--- src/rtl/rob_pkg.sv ---
// Shared widths and helper types for the tagged read reorder buffer.
// Optional protocol checking is enabled by defining ROB_CHECK_EN.
package rob_pkg;

  localparam int unsigned ROB_DATA_WIDTH = 8;
  localparam int unsigned ROB_ID_WIDTH   = 4;
  localparam int unsigned ROB_DEPTH      = 16;
  localparam int unsigned ROB_TAG_WIDTH  = $clog2(ROB_DEPTH);

  // Default-width helpers; parametrised instances size their own storage.
  typedef logic [ROB_TAG_WIDTH-1:0] tag_t;
  typedef logic [ROB_TAG_WIDTH:0]   ptr_t;

  typedef struct packed {
    logic [ROB_ID_WIDTH-1:0]   id;
    logic [ROB_DATA_WIDTH-1:0] data;
  } rob_slot_t;

endpackage

--- src/rtl/rob_slot_tracker.sv ---
// Per-slot completion bits for the reorder buffer: set by response tag, cleared at the head.
// With ROB_CHECK_EN defined, responses to non-outstanding or already-done slots are rejected.
module rob_slot_tracker import rob_pkg::*; #(
  parameter int unsigned DEPTH     = ROB_DEPTH,
  parameter int unsigned TAG_WIDTH = $clog2(DEPTH)
) (
  input  logic                 clk,
  input  logic                 rst,
  input  logic                 set_en,
  input  logic [TAG_WIDTH-1:0] set_tag,
  input  logic                 clr_en,
  input  logic [TAG_WIDTH:0]   wr_ptr,
  input  logic [TAG_WIDTH:0]   rd_ptr,
  output logic                 head_done_c,
  output logic                 set_ok_c
);

  logic [DEPTH-1:0]     done_q;
  logic [TAG_WIDTH-1:0] head_c;

  assign head_c      = rd_ptr[TAG_WIDTH-1:0];
  assign head_done_c = done_q[head_c];

`ifdef ROB_CHECK_EN
  logic [TAG_WIDTH:0]   occ_c;
  logic [TAG_WIDTH-1:0] offset_c;

  // A tag is outstanding when its distance from the head is below the occupancy.
  assign occ_c    = wr_ptr - rd_ptr;
  assign offset_c = set_tag - head_c;
  assign set_ok_c = ({1'b0, offset_c} < occ_c) && !done_q[set_tag];
`else
  logic unused_ptr_bits;

  assign unused_ptr_bits = ^{wr_ptr, rd_ptr[TAG_WIDTH]};
  assign set_ok_c        = 1'b1;
`endif

  // Head clear wins so a popped slot never comes back already done.
  always_ff @(posedge clk) begin
    if (rst) begin
      done_q <= '0;
    end else begin
      if (set_en && set_ok_c) begin
        done_q[set_tag] <= 1'b1;
      end
      if (clr_en) begin
        done_q[head_c] <= 1'b0;
      end
    end
  end

endmodule

--- src/rtl/reorder_buffer_tagged.sv ---
// Read-channel reorder buffer: tags ARs with free slots, collects out-of-order tagged
// responses and returns them in AR order with the original ID. Option: ROB_CHECK_EN.
module reorder_buffer_tagged import rob_pkg::*; #(
  parameter  int unsigned DATA_WIDTH = ROB_DATA_WIDTH,
  parameter  int unsigned ID_WIDTH   = ROB_ID_WIDTH,
  parameter  int unsigned DEPTH      = ROB_DEPTH,
  localparam int unsigned TAG_WIDTH  = $clog2(DEPTH)
) (
  input  logic                  clk,
  input  logic                  rst,
  input  logic [ID_WIDTH-1:0]   s_arid_i,
  input  logic                  s_arvalid_i,
  output logic                  s_arready_o,
  output logic [DATA_WIDTH-1:0] s_rdata_o,
  output logic [ID_WIDTH-1:0]   s_rid_o,
  output logic                  s_rvalid_o,
  input  logic                  s_rready_i,
  output logic [TAG_WIDTH-1:0]  m_arid_o,
  output logic                  m_arvalid_o,
  input  logic                  m_arready_i,
  input  logic [DATA_WIDTH-1:0] m_rdata_i,
  input  logic [TAG_WIDTH-1:0]  m_rid_i,
  input  logic                  m_rvalid_i,
  output logic                  m_rready_o,
  output logic [TAG_WIDTH:0]    occupancy_o,
  output logic                  err_o
);

  logic [TAG_WIDTH:0]    wr_ptr_q;
  logic [TAG_WIDTH:0]    rd_ptr_q;
  logic [ID_WIDTH-1:0]   id_mem   [DEPTH];
  logic [DATA_WIDTH-1:0] data_mem [DEPTH];

  logic                 full_c;
  logic                 empty_c;
  logic                 ar_fire_c;
  logic                 pop_c;
  logic                 head_done_c;
  logic                 rsp_ok_c;
  logic [TAG_WIDTH-1:0] alloc_tag_c;
  logic [TAG_WIDTH-1:0] head_tag_c;

  // Pointer status uses registered pointers only; a pop frees a slot next cycle.
  assign alloc_tag_c = wr_ptr_q[TAG_WIDTH-1:0];
  assign head_tag_c  = rd_ptr_q[TAG_WIDTH-1:0];
  assign full_c      = (alloc_tag_c == head_tag_c) && (wr_ptr_q[TAG_WIDTH] != rd_ptr_q[TAG_WIDTH]);
  assign empty_c     = (wr_ptr_q == rd_ptr_q);
  assign occupancy_o = wr_ptr_q - rd_ptr_q;

  assign m_arvalid_o = s_arvalid_i && !full_c;
  assign s_arready_o = m_arready_i && !full_c;
  assign m_arid_o    = alloc_tag_c;
  assign ar_fire_c   = s_arvalid_i && s_arready_o;

  assign m_rready_o  = 1'b1;

  assign s_rvalid_o  = !empty_c && head_done_c;
  assign s_rdata_o   = data_mem[head_tag_c];
  assign s_rid_o     = id_mem[head_tag_c];
  assign pop_c       = s_rvalid_o && s_rready_i;

  always_ff @(posedge clk) begin
    if (rst) begin
      wr_ptr_q <= '0;
      rd_ptr_q <= '0;
    end else begin
      if (ar_fire_c) begin
        wr_ptr_q <= wr_ptr_q + (TAG_WIDTH+1)'(1);
      end
      if (pop_c) begin
        rd_ptr_q <= rd_ptr_q + (TAG_WIDTH+1)'(1);
      end
    end
  end

  // Slot payload storage; contents are qualified by the pointers and done bits.
  always_ff @(posedge clk) begin
    if (ar_fire_c) begin
      id_mem[alloc_tag_c] <= s_arid_i;
    end
    if (m_rvalid_i && rsp_ok_c) begin
      data_mem[m_rid_i] <= m_rdata_i;
    end
  end

  rob_slot_tracker #(
    .DEPTH     (DEPTH),
    .TAG_WIDTH (TAG_WIDTH)
  ) u_slot_tracker (
    .clk         (clk),
    .rst         (rst),
    .set_en      (m_rvalid_i),
    .set_tag     (m_rid_i),
    .clr_en      (pop_c),
    .wr_ptr      (wr_ptr_q),
    .rd_ptr      (rd_ptr_q),
    .head_done_c (head_done_c),
    .set_ok_c    (rsp_ok_c)
  );

`ifdef ROB_CHECK_EN
  logic err_q;

  // Sticky until reset: any rejected master response.
  always_ff @(posedge clk) begin
    if (rst) begin
      err_q <= 1'b0;
    end else if (m_rvalid_i && !rsp_ok_c) begin
      err_q <= 1'b1;
    end
  end

  assign err_o = err_q;
`else
  assign err_o = 1'b0;
`endif

endmodule

--- config.mk ---
export PLATFORM = ihp-sg13g2
export DESIGN_NAME = reorder_buffer_tagged
export DESIGN_NICKNAME = d
export VERILOG_FILES = /design/src/rtl/rob_pkg.sv /design/src/rtl/rob_slot_tracker.sv /design/src/rtl/reorder_buffer_tagged.sv
export SDC_FILE = /design/constraint.sdc
export NUM_CORES = 1
export LEC_CHECK = 0
export BUFFER_PORTS_ARGS = -buffer_cell sg13g2_buf_2
export CORE_MARGIN = 24
export CORE_UTILIZATION = 54
export CTS_CLUSTER_SIZE = 7
export DETAILED_ROUTE_END_ITERATION = 10
export PLACE_DENSITY = 0.83
export SKIP_CTS_REPAIR_TIMING = 1
export SYNTH_ARGS = -nofsm -noshare
export SYNTH_HDL_FRONTEND = slang
export SYNTH_SLANG_ARGS = --single-unit
--- constraint.sdc ---
create_clock -name clk -period 1.36 [get_ports clk]
set_input_delay 0.204 -clock clk [delete_from_list [all_inputs] [get_ports clk]]
set_output_delay 0.204 -clock clk [all_outputs]
set_load 0.02 [all_outputs]
==> Yosys cells after proc, flatten, opt, wreduce, memory -nomap -nowiden <==
Memory sizes are Yosys's and may differ from the RTL's. A register that Yosys moved wholly into a read port is not among the register bits.
Cells that the tools add are included.
{ "word_totals": {"mem_bits_ro": 0, "latchBits": 0, "regBits": 26, "n_memories": 2, "out_inout_bits": 26, "mem_bits_rw": 192} }
{ "mem_list": {"columns": ["name", "words", "word_bits", "read_ports", "rd_ports_with_merged_regs", "write_ports", "line_no", "source"], "rows": [
  ["data_mem", 16, 8, 1, 1, 1, "reorder_buffer_tagged.sv:32", "logic [DATA_WIDTH-1:0] data_mem [DEPTH];"],
  ["id_mem", 16, 4, 1, 1, 1, "reorder_buffer_tagged.sv:31", "logic [ID_WIDTH-1:0] id_mem [DEPTH];"]
]} }
{ "classes": {"n_mux": 17, "reduce_logical": 10, "shifts": 0, "bitwise_logic": 3, "add_sub_neg": 3, "n_lt_le_gt_ge": 4, "eq_ne": 3, "n_div": 0, "n_mul": 0} }
{ "ops": {"columns": ["cell", "n"], "rows": [
  ["$mux 16", 3],
  ["$and 16x16->16", 1],
  ["$mux 4", 4],
  ["$not 16->16", 1],
  ["$or 16x16->16", 1],
  ["$add 5x1->5 const B", 2],
  ["$lt 4x5->1 const B", 2],
  ["$demux 1 s4", 2],
  ["$ge 4x1->1 const B", 2],
  ["$logic_and 1x1->1", 8],
  ["$mux 1", 7],
  ["$eq 5x5->1", 1],
  ["$sub 5x5->5", 1],
  ["$bmux 1 s4", 1],
  ["$eq 4x4->1", 1],
  ["$logic_not 1->1", 2],
  ["$ne 1x1->1", 1]
]} }

==> Depth between registers and ports, before layout <==
{ "depth": {"ltp_word": 9, "ltp_mapped": 9, "depth_no_buf": 6} }

==> Cells and area by module <==
Synthesis repeated with hierarchy kept, for this count alone.
{ "hier_totals": {"hier_cells": 766, "hier_area_um2": 19646.2} }
{ "modules_own_cells": {"columns": ["mod", "area_each_um2", "cells_per_inst", "seq_area_each_um2", "instances"], "rows": [
  ["reorder_buffer_tagged", 17991.6, 670, 10091.7, 1],
  ["rob_slot_tracker", 1654.7, 96, 783.8, 1]
]} }

==> Worst setup path before layout <==
No wires, ideal clock.
{ "synth_path": {"path_type": "register to register", "startpoint": "register wr_ptr_q[0]", "endpoint": "memory id_mem[2][0] in the netlist's numbering", "period_less_slack_ns": 1.405, "path_slack_ns": -0.045, "required_ns": 1.238, "n_path_buf": 2, "setup_time_ns": 0.122, "arrival_time_ns": 1.282, "path_stages_with_launch": 9, "cell_sequence": "dfrbpq_1 buf_8 xor2_1 nor4_2 a21oi_2 nand2b_1 buf_4 nor4_2 mux2_1"} }
{ "synth_between": {"elab_chain_len": 7} }
{ "synth_lines": {"columns": ["element", "line_no", "source"], "rows": [
  ["start: declaration", "reorder_buffer_tagged.sv:29", "logic [TAG_WIDTH:0] wr_ptr_q;"],
  ["start signal: assignment", "reorder_buffer_tagged.sv:68", "wr_ptr_q <= wr_ptr_q + (TAG_WIDTH+1)'(1);"],
  ["$eq 4x4->1", "reorder_buffer_tagged.sv:46", "assign full_c = (alloc_tag_c == head_tag_c) && (wr_ptr_q[TAG_WIDTH] != rd_ptr_q[TAG_WIDTH]);"],
  ["$logic_and 1x1->1", "reorder_buffer_tagged.sv:46", null],
  ["$logic_not 1->1", "reorder_buffer_tagged.sv:51", "assign s_arready_o = m_arready_i && !full_c;"],
  ["$logic_and 1x1->1", "reorder_buffer_tagged.sv:51", null],
  ["$logic_and 1x1->1", "reorder_buffer_tagged.sv:53", "assign ar_fire_c = s_arvalid_i && s_arready_o;"],
  ["$mux 1", "reorder_buffer_tagged.sv:78", "if (ar_fire_c) begin"],
  ["$mux 1 (implied by the code)", "reorder_buffer_tagged.sv:79", "id_mem[alloc_tag_c] <= s_arid_i;"],
  ["end: declaration", "reorder_buffer_tagged.sv:31", null]
]} }
Several ways; a longest one is shown, not always the timed one.

==> Final worst setup path <==
{ "layout_path": {"startpoint": "register wr_ptr_q[1]", "endpoint": "output port occupancy_o[4]"} }
{ "layout_between": {"elab_chain_len": 1} }
{ "layout_lines": {"columns": ["element", "line_no", "source"], "rows": [
  ["$sub 5x5->5", "reorder_buffer_tagged.sv:48", "assign occupancy_o = wr_ptr_q - rd_ptr_q;"],
  ["end: declaration", "reorder_buffer_tagged.sv:25", "output logic [TAG_WIDTH:0] occupancy_o,"]
]} }
No other way between the ends.

==> results.sh <==
export IMPL_start_util=0.551
export IMPL_status="complete, but fails checks"
export IMPL_syn_area_per_cell_um2=26.5
export IMPL_ys_ff_latch=222
export IMPL_die_h_um=237
export IMPL_cts_buffer_depth=3
export IMPL_cts_root_buf="buf_8"
export IMPL_fp_coreArea_mm2=0.0349
export IMPL_hold_path_depth=2
export IMPL_fin_util=0.693
export IMPL_use_metal2=0.185
export IMPL_slowest_stage="a221oi_1"
export IMPL_gr_usage_metal3=0.131
export IMPL_first_pass_iters=4
export IMPL_place_ws_ps=-41.5
export IMPL_drt_iter0_markers=396
export IMPL_wl_per_cell_um=32.4
export IMPL_worst_pin_slew_ps=288
export IMPL_diodes=0
export IMPL_die_x_um=237
export IMPL_crit_fanout=6
export IMPL_leakage_nw=884
export IMPL_critPathKind="flip-flop to output pin"
export IMPL_setup_viol=47
export IMPL_clock_sinks=222
export IMPL_min_delay_start="rst"
export IMPL_critical_path_cell_chain="buf_8 -> and2_2 -> o21ai_1 -> a221oi_1 -> a21o_1 -> o21ai_1 -> xnor2_1 -> buf_2"
export IMPL_hpwl_mm=23.5
export IMPL_gp_congestion=0.495
export IMPL_synth_top_area_share=0.567
export IMPL_clockPowerShare=0.330
export IMPL_critPathLaunchType="flip-flop"
export IMPL_fin_area_mm2=0.0242
export IMPL_violations="setup timing"
export IMPL_cp_slowest_stage_delay_ps=200
export IMPL_clk_pin_slew_ps=20
export IMPL_yosys_warnings=1
export IMPL_ant_nets=0
export IMPL_power_density_mw_per_mm2=735
export IMPL_cts_buffers=41
export IMPL_nets=1112
export IMPL_grt_start_max_net_pins=9
export IMPL_clk_latency_ps=290
export IMPL_combPwrFrac=0.080
export IMPL_grt_usage=0.0777
export IMPL_drv_cap=0
export IMPL_synthTopCellsByArea="dfrbpq_1, mux2_1, mux4_1, buf_1, nor2_1"
export IMPL_hold_viol=0
export IMPL_cts_tree="built"
export IMPL_r2r_end="u_slot_tracker.done_q[14]"
export IMPL_netlist_area_mm2=0.0192
export IMPL_max_slew_margin_rel=0.885
export IMPL_antenna_found_initial=0
export IMPL_fin_crit_sh=1.18
export IMPL_worst_slack_ps=-249
export IMPL_p_sw_frac=0.160
export IMPL_r2r_start="rd_ptr_q[1]"
export IMPL_gr_total_overflow=0
export IMPL_crit_buf_inv=2
export IMPL_io_buffers=45
export IMPL_grt_pass1_vias=6960
export IMPL_metal4_usage=0.000314
export IMPL_end_kind="output pin"
export IMPL_final_cell_mix="tiehi, dfrbpq_1, mux2_1"
export IMPL_dieArea_mm2=0.0559
export IMPL_power_frac_seq=0.590
export IMPL_ys_seq_area_frac=0.567
export IMPL_ys_types=30
export IMPL_vias=6595
export IMPL_hold_ws_ps=107
export IMPL_grt_pass1_wl_mm=49.5
export IMPL_skew_ps=5.81
export IMPL_r2r_cells=10
export IMPL_cp_top_family="compound AO/OA/AOI/OAI gates"
export IMPL_power_internal_mw=14.9
export IMPL_rsz0062_at_grt="true"
export IMPL_synth_main_ff_cell="dfrbpq_1"
export IMPL_area_delta_synth_final_pct=25.9
export IMPL_fill_cells=1379
export IMPL_synthCells=725
export IMPL_p_switching_mw=2.83
export IMPL_r2r_slack_ps=-100
export IMPL_cp_required_ps=1160
export IMPL_wl_mm=35.3
export IMPL_drv_fanout=0
export IMPL_timing_fmax_ghz=0.622
export IMPL_crit_arrival_ps=1400
export IMPL_drc=0
export IMPL_min_path_type="input port to flip-flop"
export IMPL_placed_area_mm2=0.0215
export IMPL_crit_top_cell="o21ai_1"
export IMPL_via_per_inst=6.06
export IMPL_grt_busiest_layer="Metal2"
export IMPL_rows=49
export IMPL_drive_above_1_share=0.179
export IMPL_nWellTaps=0
export IMPL_mostFrequentLayoutCell="tiehi"
export IMPL_finalMaxSlewViolations=0
export IMPL_yosysTopAreaCell="dfrbpq_1"
export IMPL_hold_end="wr_ptr_q[2]"
export IMPL_ios=48
export IMPL_period_minus_slack_ps=1610
export IMPL_max_vdd_ir_drop_mv=10.5
export IMPL_h_tree_depth=3
-- flip-flops by register name (all words and copies together) (netlist names), named ones only --
register and cells:
id_mem 64, rd_ptr_q 5, wr_ptr_q 5, u_slot_tracker.done_q 16
data_mem 128
-- synthesized netlist by cell type (2+ instances only) --
cell type    n
buf_8        6
nor3_1       6
nor2b_2      2
mux4_1      64
buf_1       66
nor2_1      29
and2_1       8
xnor2_1     10
a21oi_1     21
a21o_1       2
nor4_2       5
nor2b_1      3
nand4_1      2
nand3_1     15
xor2_1       7
nand2_1      6
mux2_1     192
a22oi_1      2
nand3b_1     2
buf_4       13
buf_2        6
inv_1        5
a221oi_1     2
o21ai_1     18
dfrbpq_1   222
nand2b_1     7
-- stage by stage --
step	total power [mW]	TNS, ps	cells
after global placement	11.8	-28.5	1011
after detailed placement	11.8	-516	1011
final	17.8	-3630	1089
after CTS	17.7	-5190	1053
after floorplan	11.4	-1140	947
after global routing	18.2	-7310	1089
-- cell type report --
type | count | area [um2] | area share
Clock buffer | 41 | 1660 | 0.0689
Clock inverter | 1 | 7.26 | 0.000300
Inverter | 6 | 36.3 | 0.00150
Multi-Input combinational cell | 404 | 7510 | 0.311
Sequential cell | 222 | 10900 | 0.450
Tie cell | 224 | 1630 | 0.0673
Timing Repair Buffer | 191 | 2440 | 0.101
-- cells by family after synthesis --
family | count (synthesis) | share of synthesized area
flops | 222 | 0.567
simple gates | 85 | 0.0411
xor+xnor | 17 | 0.0129
buf+inv | 97 | 0.0468
mux | 256 | 0.309
other cells | 2 | 0.000756
compound gates | 46 | 0.0232
-- power groups by stage --
stage	Sequential [mW]	Combinational [mW]	Clock, mW
floorplan	10.4	1.04	0
global placement	10.5	1.26	0
detailed placement	10.5	1.29	0
CTS	10.5	1.31	5.88
global route	10.5	1.54	6.12
finish	10.5	1.42	5.86
-- per-layer routing --
metal / wire (um) / share of wire
Metal2: 18800 / 0.53
Metal3: 15800 / 0.45
Metal4: 777 / 0.022
Metal5: 13 / 0.00037
-- worst max-delay path by stage --
stage                      startpoint              to  slack [ps]  cells after the start
after floorplan           wr_ptr_q[0]    id_mem[2][0]         -40                      8
after global placement    rd_ptr_q[1]    id_mem[6][3]          -8                      6
after CTS                 wr_ptr_q[1]  occupancy_o[4]        -360                      8
after detailed placement  rd_ptr_q[1]    id_mem[6][3]         -40                      6
after global routing      wr_ptr_q[1]  occupancy_o[4]        -340                      8
final                     wr_ptr_q[1]  occupancy_o[4]        -250                      8
No activity file was read; power rests on OpenSTA's default activity.
